[src/rtl/rseq_pkg.sv]
// ---------------------------------------------------------------------------
// rseq_pkg
// Shared definitions for the reset sequencer: the FSM state encoding and the
// default delay constants used as parameter defaults by reset_sequencer.
//
// Configuration macro: RSEQ_CAM_PWDN_EN
//   defined   -> the PWDN_WAIT state exists in the encoding
//   undefined -> PWDN_WAIT is absent
// ---------------------------------------------------------------------------
package rseq_pkg;

  localparam int unsigned DEF_LOCK_STABLE_CYC = 16;
  localparam int unsigned DEF_CAM_DELAY_CYC   = 8;
  localparam int unsigned DEF_PWDN_DELAY_CYC  = 4;
  localparam int unsigned DEF_CNT_W           = 16;

  typedef enum logic [2:0] {
    WAIT_LOCK = 3'd0,
    CORE_REL  = 3'd1,
`ifdef RSEQ_CAM_PWDN_EN
    PWDN_WAIT = 3'd2,
`endif
    CAM_WAIT  = 3'd3,
    RUN       = 3'd4
  } rseq_state_e;

endpackage : rseq_pkg

[src/rtl/rseq_lock_sync.sv]
// ---------------------------------------------------------------------------
// rseq_lock_sync
// Two-flop synchronizer that brings the asynchronous PLL/DCM lock indication
// into the clk domain. Both flops clear on synchronous reset, so a lock that
// is already high at reset release still takes two edges to appear on q.
//
// Ports:
//   clk   - sampling clock
//   reset - synchronous, active-high reset
//   d     - asynchronous input
//   q     - synchronized output (second flop)
// ---------------------------------------------------------------------------
module rseq_lock_sync (
  input  logic clk,
  input  logic reset,
  input  logic d,
  output logic q
);

  logic meta;

  always_ff @(posedge clk) begin
    if (reset) begin
      meta <= 1'b0;
      q    <= 1'b0;
    end else begin
      meta <= d;
      q    <= meta;
    end
  end

endmodule : rseq_lock_sync

[src/rtl/reset_sequencer.sv]
// ---------------------------------------------------------------------------
// reset_sequencer
// Power-up reset sequencer for a camera design. Waits for LOCK_STABLE_CYC
// consecutive cycles of synchronized PLL lock, releases core reset, (option-
// ally powers the sensor up and waits PWDN_DELAY_CYC,) waits CAM_DELAY_CYC,
// then releases the camera reset and reports seq_done. Losing lock after it
// was qualified drops everything back into reset and sets a sticky flag.
//
// Configuration macro: RSEQ_CAM_PWDN_EN
//   defined   -> cam_pwdn port and PWDN_WAIT state present
//   undefined -> no cam_pwdn port, PWDN_DELAY_CYC ignored
//
// Ports:
//   clk         - single clock, all logic on the rising edge
//   reset       - synchronous, active-high reset
//   pll_lock    - asynchronous PLL/DCM lock, active-high
//   clear_err   - synchronous pulse that clears lock_lost
//   core_reset  - active-high reset for core logic
//   cam_reset_n - active-low camera sensor reset
//   seq_done    - sequence complete, all domains running
//   lock_lost   - sticky lock-loss flag
//   cam_pwdn    - camera power-down, active-high (macro only)
// ---------------------------------------------------------------------------
module reset_sequencer
  import rseq_pkg::*;
#(
  parameter int unsigned LOCK_STABLE_CYC = DEF_LOCK_STABLE_CYC,
  parameter int unsigned CAM_DELAY_CYC   = DEF_CAM_DELAY_CYC,
  parameter int unsigned PWDN_DELAY_CYC  = DEF_PWDN_DELAY_CYC,
  parameter int unsigned CNT_W           = DEF_CNT_W
) (
  input  logic clk,
  input  logic reset,
  input  logic pll_lock,
  input  logic clear_err,
  output logic core_reset,
  output logic cam_reset_n,
  output logic seq_done,
  output logic lock_lost
`ifdef RSEQ_CAM_PWDN_EN
  ,
  output logic cam_pwdn
`endif
);

  localparam logic [CNT_W-1:0] CNT_MAX  = '1;
  localparam logic [CNT_W-1:0] LOCK_TGT = CNT_W'(LOCK_STABLE_CYC);
  localparam logic [CNT_W-1:0] CAM_TGT  = CNT_W'(CAM_DELAY_CYC);
`ifdef RSEQ_CAM_PWDN_EN
  localparam logic [CNT_W-1:0] PWDN_TGT = CNT_W'(PWDN_DELAY_CYC);
`else
  // The power-down delay has no meaning without the power-down state; it is
  // folded into a dead signal so the parameter stays part of the interface.
  logic unused_pwdn_delay;
  assign unused_pwdn_delay = ^(CNT_W'(PWDN_DELAY_CYC));
`endif

  rseq_state_e      state, state_next;
  logic [CNT_W-1:0] cnt, cnt_next, cnt_inc;
  logic             lock_s;
  logic             lock_lost_q;
  logic             loss_event;

  rseq_lock_sync u_lock_sync (
    .clk   (clk),
    .reset (reset),
    .d     (pll_lock),
    .q     (lock_s)
  );

  // Saturating increment: the shared counter never wraps back to zero.
  assign cnt_inc = (cnt == CNT_MAX) ? cnt : cnt + CNT_W'(1);

  // Lock loss only counts once lock has been qualified (any state past
  // WAIT_LOCK); a dropout during qualification just restarts the count.
  assign loss_event = (state != WAIT_LOCK) && !lock_s;

  // State and counter registers plus the sticky lock-loss flag. A new loss
  // wins over a simultaneous clear so an event is never silently dropped.
  always_ff @(posedge clk) begin
    if (reset) begin
      state       <= WAIT_LOCK;
      cnt         <= '0;
      lock_lost_q <= 1'b0;
    end else begin
      state <= state_next;
      cnt   <= cnt_next;
      if (loss_event) begin
        lock_lost_q <= 1'b1;
      end else if (clear_err) begin
        lock_lost_q <= 1'b0;
      end
    end
  end

  // Next-state logic. The counter is reloaded to zero on every state entry;
  // a transition fires on the cycle the incremented count reaches its target.
  always_comb begin
    state_next = state;
    cnt_next   = cnt;
    case (state)
      WAIT_LOCK: begin
        if (!lock_s) begin
          cnt_next = '0;
        end else if (cnt_inc == LOCK_TGT) begin
          state_next = CORE_REL;
          cnt_next   = '0;
        end else begin
          cnt_next = cnt_inc;
        end
      end
      CORE_REL: begin
`ifdef RSEQ_CAM_PWDN_EN
        state_next = PWDN_WAIT;
`else
        state_next = CAM_WAIT;
`endif
        cnt_next = '0;
      end
`ifdef RSEQ_CAM_PWDN_EN
      PWDN_WAIT: begin
        if (cnt_inc == PWDN_TGT) begin
          state_next = CAM_WAIT;
          cnt_next   = '0;
        end else begin
          cnt_next = cnt_inc;
        end
      end
`endif
      CAM_WAIT: begin
        if (cnt_inc == CAM_TGT) begin
          state_next = RUN;
          cnt_next   = '0;
        end else begin
          cnt_next = cnt_inc;
        end
      end
      RUN: begin
        cnt_next = '0;
      end
      default: begin
        state_next = WAIT_LOCK;
        cnt_next   = '0;
      end
    endcase
    if (loss_event) begin
      state_next = WAIT_LOCK;
      cnt_next   = '0;
    end
  end

  // Output decode. On a loss event the outputs fall back to their reset
  // values in the same cycle the synchronized lock drops, one edge before
  // the state register itself returns to WAIT_LOCK.
  always_comb begin
    core_reset  = 1'b1;
    cam_reset_n = 1'b0;
    seq_done    = 1'b0;
`ifdef RSEQ_CAM_PWDN_EN
    cam_pwdn    = 1'b1;
`endif
    if (!loss_event) begin
      case (state)
        CORE_REL: begin
          core_reset = 1'b0;
        end
`ifdef RSEQ_CAM_PWDN_EN
        PWDN_WAIT: begin
          core_reset = 1'b0;
          cam_pwdn   = 1'b0;
        end
`endif
        CAM_WAIT: begin
          core_reset = 1'b0;
`ifdef RSEQ_CAM_PWDN_EN
          cam_pwdn   = 1'b0;
`endif
        end
        RUN: begin
          core_reset  = 1'b0;
          cam_reset_n = 1'b1;
          seq_done    = 1'b1;
`ifdef RSEQ_CAM_PWDN_EN
          cam_pwdn    = 1'b0;
`endif
        end
        default: begin
          core_reset = 1'b1;
        end
      endcase
    end
  end

  assign lock_lost = lock_lost_q | loss_event;

endmodule : reset_sequencer
[config.mk]
export PLATFORM = asap7
export DESIGN_NAME = reset_sequencer
export DESIGN_NICKNAME = d
export VERILOG_FILES = /design/src/rtl/rseq_pkg.sv /design/src/rtl/rseq_lock_sync.sv /design/src/rtl/reset_sequencer.sv
export SDC_FILE = /design/constraint.sdc
export NUM_CORES = 1
export LEC_CHECK = 0
export BUFFER_PORTS_ARGS = -buffer_cell BUFx2_ASAP7_75t_R
export CORE_AREA = 1 1 9 9.2
export CORNER = BC
export CTS_CLUSTER_SIZE = 24
export DETAILED_ROUTE_END_ITERATION = 7
export DIE_AREA = 0 0 10 10.2
export GPL_ROUTABILITY_DRIVEN = 0
export MAX_ROUTING_LAYER = M5
export PLACE_DENSITY = 0.59
export SLEW_MARGIN = 20
export SYNTH_ARGS = -nofsm -noshare
export SYNTH_HDL_FRONTEND = slang
export SYNTH_SLANG_ARGS = --single-unit
[constraint.sdc]
# times in ps, capacitances in fF
create_clock -name clk -period 250 [get_ports clk]
set_clock_uncertainty 5 [all_clocks]
set_input_delay 50 -clock clk [delete_from_list [all_inputs] [get_ports clk]]
set_output_delay 50 -clock clk [all_outputs]
set_load 1 [all_outputs]
# Yosys cells after proc, flatten, opt, wreduce, memory -nomap -nowiden
# Cells that the tools add are included.
# totals
reg_bits	22
inputBits	4
out_inout_bits	4
# classes
n_addsub	1
eq_ne	9
n_mux	15
bitwise_logic	2
reduce_logical	8
# ops
operator	n
16-bit 2-to-1 mux	4
16-bit case mux with 2 select lines	1
16-bit by 1-bit adder with 16-bit output (second input constant)	1
16-bit equality test (second input constant)	1
16-bit by 4-bit equality test with 1-bit output (second input constant)	1
16-bit by 5-bit equality test with 1-bit output (second input constant)	1
3-bit case mux with 4 select lines	1
3-bit 2-to-1 mux	3
1-bit 2-to-1 mux	6
2-bit inequality test (second input constant)	2
4-bit AND reduction	1
3-bit by 1-bit equality test with 1-bit output (second input constant)	1
3-bit by 2-bit equality test with 1-bit output (second input constant)	1
3-bit equality test (second input constant)	1
3-bit zero test	1
3-bit nonzero test	1
3-bit OR reduction	1
2-bit by 1-bit inequality test with 1-bit output (second input constant)	1
2-bit nonzero test	1
2-bit OR reduction	1
1-bit logical AND	1
1-bit zero test	1
1-bit NOT	1
1-bit OR	1

# Longest topological paths before layout
# Gate-level depths: netlist of run 1.
# logic_depth
depth_word	6
depth_mapped	10
mapped_depth_nobuf	7

# Modules after synthesis
# From an unflattened synthesis of run 1, not the netlist that was laid out.
# hier_totals
hier_cells	130
area_unflattened_um2	17.088
# by_module_without_submodules
module	n_inst	cells_each	area_each_um2	seq_area_each_um2
reset_sequencer	1	124	16.169	5.832
rseq_lock_sync	1	6	0.919	0.583

# Least setup slack after synthesis of run 1
# No wires, ideal clock.
# synth_timing
path_kind	reg-to-reg
start	reg cnt[9]
end	reg cnt[13]
setup_ps	14.8
arrival_time_ps	242.9
t_required_ps	230.2
setup_slack_ps	-12.7
path_stages_with_launch	10
synth_period_minus_slack_ps	262.7
cell_sequence	DFFHQNx1 OR5x1 OR3x2 OA211x2 OA211x2 AO31x2 AO21x1 BUFx6f BUFx12f AOI21x1
# synth_between
elab_chain_len	6
word_cells_on_any_way	9
cone_classes	add/sub (1); eq/ne (3); mux (5)
# synth_lines
element	line	rtl
start, declared	reset_sequencer.sv:59	logic [CNT_W-1:0] cnt, cnt_next, cnt_inc;
start signal, assigned	reset_sequencer.sv:87	cnt <= cnt_next;
16-bit by 1-bit adder with 16-bit output or 16-bit equality test (tied branches)	reset_sequencer.sv:72	assign cnt_inc = (cnt == CNT_MAX) ? cnt : cnt + CNT_W'(1);
16-bit 2-to-1 mux (*)	reset_sequencer.sv:72	
16-bit by 5-bit equality test with 1-bit output	reset_sequencer.sv:105	end else if (cnt_inc == LOCK_TGT) begin
16-bit 2-to-1 mux	reset_sequencer.sv:105	
16-bit 2-to-1 mux	reset_sequencer.sv:103	if (!lock_s) begin
16-bit case mux with 2 select lines (*)	reset_sequencer.sv:101	case (state)
# Mark *: on every way between the ends. The rest lies on a longest branch, timed or not.
# A chain may end at the register's enable or synchronous reset.

# Worst setup path after layout of run 1
# layout_timing
start	reg cnt[11]
end	reg cnt[14]
# Same word-level chain as after synthesis.

==> out/results.ini, run 1 <==
[yosys]
ys_seq_area_frac=0.348
syn_nets=138
syn_inst=134
synth.distinct_cells=29
syn_area_sq_um=18.5
ys_warn_count=1
postSynthAreaPerCell_sq_um=0.138
synth_seq_cells=22

[global_routing]
grt_pass1_vias=1214
grtUsagem3=0.0861
grt_pass1_wl_microns=514
busiest_layer=M3
grt_max_degree=13
overflow=0
track_usage=0.0509
grt_use_m2=0.0829
grt_use_m4=0.0144

[timing]
fmax_ghz=4.06
setup_slack_ps=3.63
fin_crit_ps=246
final-setup-viol-count=0
finalHoldViolCount=0
maxSlewHeadroom=0.881
fin_crit_sh=0.985
rsz0062_at_grt=yes
drv_slew=0
tightest_slew_ps=38.0

[worst_setup_path]
arrival_ps=267
cp_max_fo=8
crit_top_cell=OA211x2
path_delay_family=compound AO/OA/AOI/OAI gates
cp-end-kind=register
slowest_stage=DFFHQNx1
cp.required_ps=271
criticalPathCategory=register to register
worstSetupStartpointType=register
path_cells=OR5x1 > OR3x2 > OA211x2 > OA211x2 > AO31x2 > AO21x2 > BUFx6f > AOI211x1
path_buf_inv=1
max_stage_delay_ps=45

[routing]
drc=0
ant_nets=0
wirelength_microns=304
viasPerCell=5.36
drtIter0Drc=19
vias=1190
wl_per_cell_microns=1.37
first_pass_iters=2

[final_layout]
syn_to_final_growth_pct=21.8
final_cell_mix=22 x DFFHQNx1, 22 x BUFx3, 11 x INVx1
drive_gt1_frac=0.469
final_area_sq_um=22.5
n_antenna_cell=0
post-route-util=0.350
nNetsFinal=167
fillers=316

[run]
maxCapViolCount=0

[place]
pre_cts_slack_ps=0.718
placed_cell_area_sq_um=21.8
io_buffers=7
hpwl_microns=243

[floorplan]
die_w_microns=10
die_h_microns=10.2
start_util=0.287
rows=30
io_pins=8
die_area_sq_um=102
core-area_sq_um=64.3

[power]
p_sw_frac=0.225
power_leakage_nw=15.8
peakVddDrop_mv=2.05
seq_power_share=0.638
p_int_mw=0.162
power_density_mw_per_mm2=9280
power_mw=0.209
pwr-share-clk=0.330
combPwrFrac=0.032
p_sw_mw=0.0469

[status]
status=finished, final reports clean

[clocking]
cts_tree=built
cts_root_buffer=BUFx2
cts.sinks=22
clock_latency_ps=36
numCtsBuffers=3
ctsHtreeMaxLevel=1
clk_pin_slew_ps=28
cts_buffer_depth=2

[min_path]
min_path_type=primary input to register

[synthesized netlist by cell type]
master	number	area, sq um
AND2x2	6	0.525
AND3x1	3	0.262
AND4x1	2	0.204
AND5x2	1	0.292
AO21x1	6	0.525
AO31x2	3	0.700
AOI211x1	1	0.175
AOI21x1	9	1.05
BUFx12f	1	0.262
BUFx2	3	0.219
BUFx3	2	0.175
BUFx6f	1	0.146
DFFHQNx1	22	6.42
INVx1	11	0.481
NAND2x1	5	0.437
NOR2x1	10	0.875
NOR2x2	1	0.146
NOR3x1	3	0.481
OA211x2	4	0.467
OA21x2	9	0.919
OA31x2	2	0.437
OAI21x1	4	0.467
OR2x2	5	0.437
OR3x1	7	0.612
OR3x2	2	0.204
OR4x1	3	0.306
OR5x1	1	0.117
XNOR2x2	6	0.962
XOR2x2	1	0.160
[power groups by stage]
stage | clock network [mW] | logic, mW | registers (mW)
6_report | 0.0689 | 0.00670 | 0.133
5_1_grt | 0.0734 | 0.00696 | 0.133
4_1_cts | 0.0703 | 0.00667 | 0.133
3_5_place_dp | 0 | 0.00663 | 0.138
3_3_place_gp | 0 | 0.00658 | 0.138
2_1_floorplan | 0 | 0.00477 | 0.138
[routing by layer]
layer	share of wire	wire length [microns]	vias up
M5	0.0033	1	0
M3	0.52	159	27
M7	0	0	-
M1	-	-	518
M4	0.039	12	2
M6	0	0	0
M2	0.43	131	643
[cell type report]
class                      instances  area, sq um  share of cell area
clock buffer                       4        0.335              0.0149
inverter                          11        0.481              0.0214
multi-input combinational         94         10.8               0.479
sequential                        22         6.42               0.285
tap                               60         1.75              0.0778
timing repair buffer              31         2.73               0.121
[state kept, by name, summed over array words and instances (netlist names)]
name	flops
cnt	16
lock_lost_q	1
state	3
u_lock_sync.meta	1
u_lock_sync.q	1
[path summary, 6_finish.rpt]
| check | from | endpoint | slack, ps | cells after the start |
|---|---|---|---|---|
| max reg2reg | cnt[11] | cnt[14] | 4 | 8 |
| min reg2reg | u_lock_sync.meta | u_lock_sync.q | 30 | 1 |
| max | cnt[11] | cnt[14] | 4 | 8 |
| min | reset | u_lock_sync.q | 16 | 2 |
[metrics by stage]
step | hold slack, ps | cells | TNS (ps)
5_1_grt | 15.9 | 222 | -9.08
2_1_floorplan | 27.4 | 134 | -103
3_3_place_gp | 28.7 | 214 | 0
6_report | 16.2 | 222 | 0
3_5_place_dp | 29.2 | 214 | 0
4_1_cts | 16.3 | 220 | 0
[worst reg2reg max path, stage by stage, from the launching register on]
cell and delay [ps]:
DFFHQNx1 45, OR5x1 38, OR3x2 29, OA211x2 25, OA211x2 27, AO31x2 17, AO21x2 19, BUFx6f 17
AOI211x1 14
[logic make-up after synthesis]
kind of cell / Yosys count / synth area share
XOR/XNOR: 7 / 0.0608
flip-flops: 22 / 0.348
buffers and inverters: 18 / 0.0695
AO/OA/AOI/OAI: 38 / 0.257
AND/OR/NAND/NOR: 49 / 0.265
[timing repair]
item                                    CTS  global route
endpoints found under the setup margin    1            16
gates cloned                              0             0
pin swaps                                 1             4
setup buffers                             2             2
hold buffers                              0             0
gates resized for setup                   0             1
No activity file was read; power rests on OpenSTA's default activity.
==> inputs of run 2 (changes only) <==
--- a/config.mk
+++ b/config.mk
@@ -5,12 +5,13 @@
 export SDC_FILE = /design/constraint.sdc
 export NUM_CORES = 1
 export LEC_CHECK = 0
+export ABC_AREA = 1
 export BUFFER_PORTS_ARGS = -buffer_cell BUFx2_ASAP7_75t_R
-export CORE_AREA = 1 1 9 9.2
+export CORE_AREA = 1 1 9.7 9.9
 export CORNER = BC
 export CTS_CLUSTER_SIZE = 24
 export DETAILED_ROUTE_END_ITERATION = 7
-export DIE_AREA = 0 0 10 10.2
+export DIE_AREA = 0 0 10.7 10.9
 export GPL_ROUTABILITY_DRIVEN = 0
 export MAX_ROUTING_LAYER = M5
 export PLACE_DENSITY = 0.59
==> out/results.ini, run 2 <==
[status]
status=finished with violations
violations=negative setup slack

[timing]
rsz0062_at_grt=yes
drv_slew=0  ; unchanged
tightest_slew_ps=159  ; +121 ps
final-setup-viol-count=17  ; +17
fmax_ghz=3.86  ; -4.8%
fin_crit_sh=1.04  ; +0.0501
maxSlewHeadroom=0.504  ; -0.378
worst_hold_slack_ps=13.4  ; -2.75 ps
fin_crit_ps=259  ; +12.5 ps
setup_slack_ps=-8.89  ; -12.5 ps
finalHoldViolCount=0  ; unchanged

[worst_setup_path]
arrival_ps=279  ; +12 ps
cp-end-kind=register
cp.required_ps=270  ; about the same
r2r_start=cnt[0]
criticalPathCategory=register to register
crit_path_start=cnt[0]
cp_max_fo=7  ; -1
worstSetupStartpointType=register

[global_routing]
grt_pass1_vias=1394  ; +15%
track_usage=0.0537  ; +0.00277
grt_pass1_wl_microns=615  ; +20%
grt_max_degree=17  ; +4
overflow=0  ; unchanged

[run]
maxCapViolCount=0  ; unchanged

[power]
p_sw_mw=0.0530  ; +13%
peakVddDrop_mv=1.92  ; -5.9%
combPwrFrac=0.062  ; +0.030
p_int_mw=0.163  ; +0.92%
power_density_mw_per_mm2=7610  ; -18%
pwr-share-clk=0.323  ; -0.007
seq_power_share=0.616  ; -0.022
power_leakage_nw=19.9  ; +26%
p_sw_frac=0.245  ; +0.0201

[routing]
drc=0  ; unchanged
wl_per_cell_microns=1.25  ; -8.5%
first_pass_iters=3  ; +1
vias=1504  ; +26%
drtIter0Drc=7  ; -12
viasPerCell=5.20  ; -2.9%
wirelength_microns=362  ; +19%
ant_nets=0  ; unchanged

[final_layout]
final_area_sq_um=28.4  ; +26%
fillers=348  ; +10%
syn_to_final_growth_pct=28.2
final_common_cell=BUFx3
n_antenna_cell=0  ; unchanged
post-route-util=0.380  ; +0.0306
top_regs=cnt (16), state (3)
nNetsFinal=230  ; +38%
top_register=cnt
final_cell_mix=37 x BUFx3, 26 x NAND2x1, 24 x INVx1
drive_gt1_frac=0.382  ; -0.0869
largest_reg_flops=16  ; unchanged
fin_cells=289  ; +30%

[clocking]
ctsHtreeMaxLevel=1  ; unchanged
cts_tree=built
cts_buffer_depth=2  ; unchanged
clock_latency_ps=36  ; about the same
cts_root_buffer=BUFx2
numCtsBuffers=3  ; unchanged
ctsResizeCount=0  ; unchanged
cts.sinks=22  ; unchanged
clk_pin_slew_ps=29  ; about the same

[floorplan]
start_util=0.297  ; +0.00961
io_pins=8  ; unchanged
die_w_microns=10.7  ; +7.0%
rows=32  ; +6.7%
die_h_microns=10.9  ; +6.9%
core-area_sq_um=74.6  ; +16%
die_area_sq_um=117  ; +14%

[yosys]
ys_seq_area_frac=0.290  ; -0.0579
synth_seq_cells=22  ; unchanged
synth_flop_cell=DFFHQNx1
synth.area.top_cells=DFFHQNx1 29%, NOR3x1 12%, NAND2x1 10%
async_flop_share=0  ; unchanged
synth_top_area_frac=0.290  ; -0.0579
postSynthAreaPerCell_sq_um=0.126  ; -8.6%
yosysTopAreaCell=DFFHQNx1
synth.most_common_cell=NAND2x1
syn_inst=176  ; +31%
ys_warn_count=1  ; unchanged
syn_nets=180  ; +30%
syn_area_sq_um=22.1  ; +20%
synthTopCellsByCount=26 x NAND2x1, 24 x INVx1, 22 x DFFHQNx1, 22 x NOR2x1, 17 x NOR3x1
synth.distinct_cells=26  ; -10%

[place]
pre_cts_slack_ps=-6.49  ; -7.20 ps
placed_cell_area_sq_um=27.6  ; +27%
io_buffers=7  ; unchanged
dp_cells=281  ; +31%
hpwl_microns=301  ; +24%

[min_path]
hp-start=reset
min_path_type=primary input to register

run 2: final cells by class:
class                   count  area [sq um]  area share
clock buffers               4         0.335      0.0118
inverters                  25          1.14      0.0401
multi-input cells         125          14.2       0.499
flip-flops and latches     22          6.42       0.226
well taps                  64          1.87      0.0657
repair buffers             49          4.48       0.158
run 2: timing repair:
action / in CTS / in global routing
pin swaps: 8 / 5
setup buffers: 4 / 1
endpoints found under the setup margin: 17 / 18
hold buffers: 0 / 0
run 2: logic make-up after synthesis:
kind of cell              Yosys count  synth area share
AOI/OAI and AO/OA                  24             0.126
xor gates and xnor gates            4            0.0290
buffers and inverters              29            0.0737
DFF                                22             0.290
and+or+nand+nor                    97             0.482
run 2: worst paths after layout:
kind         slack (ps)  depth (start not counted)             to
max reg2reg          -9                         12        cnt[15]
max                  -9                         12        cnt[15]
min reg2reg          29                          1  u_lock_sync.q
min                  13                          2    lock_lost_q
run 2: through the flow:
stage	total power, mW	setup TNS, ps
6_report	0.216	-128
3_3_place_gp	0.152	-74.1
4_1_cts	0.218	-139
5_1_grt	0.223	-263
2_1_floorplan	0.149	-364
3_5_place_dp	0.152	-84.4
run 2: power by group through the flow:
stage          logic (mW)  registers [mW]  clock network (mW)
4_1_cts            0.0134           0.133              0.0711
6_report           0.0133           0.133              0.0698
5_1_grt            0.0139           0.133              0.0761
3_5_place_dp       0.0135           0.138                   0
2_1_floorplan      0.0107           0.138                   0
3_3_place_gp       0.0135           0.138                   0
run 2: per-layer routing:
layer | routed length [microns] | vias to the layer above | share of wire | track usage
M2 | 174 | 812 | 0.48 | 0.108
M1 | - | 653 | - | -
M5 | 9 | 0 | 0.025 | 0.0152
M3 | 163 | 30 | 0.45 | 0.0712
M6 | 0 | 0 | 0 | -
M7 | 0 | - | 0 | -
M4 | 14 | 9 | 0.039 | 0.00815
run 2: critical path: stages, from the launching register on:
cell and delay, ps:
DFFHQNx1 48, NOR2x2 16, NAND2x2 14, NOR2x2 19, NAND2x1 16, XNOR2x2 28, NAND2x1 11, NOR2x1 13
NAND3x1 16, AND2x2 19, NOR2x2 12, BUFx6f 18, NOR3x1 10
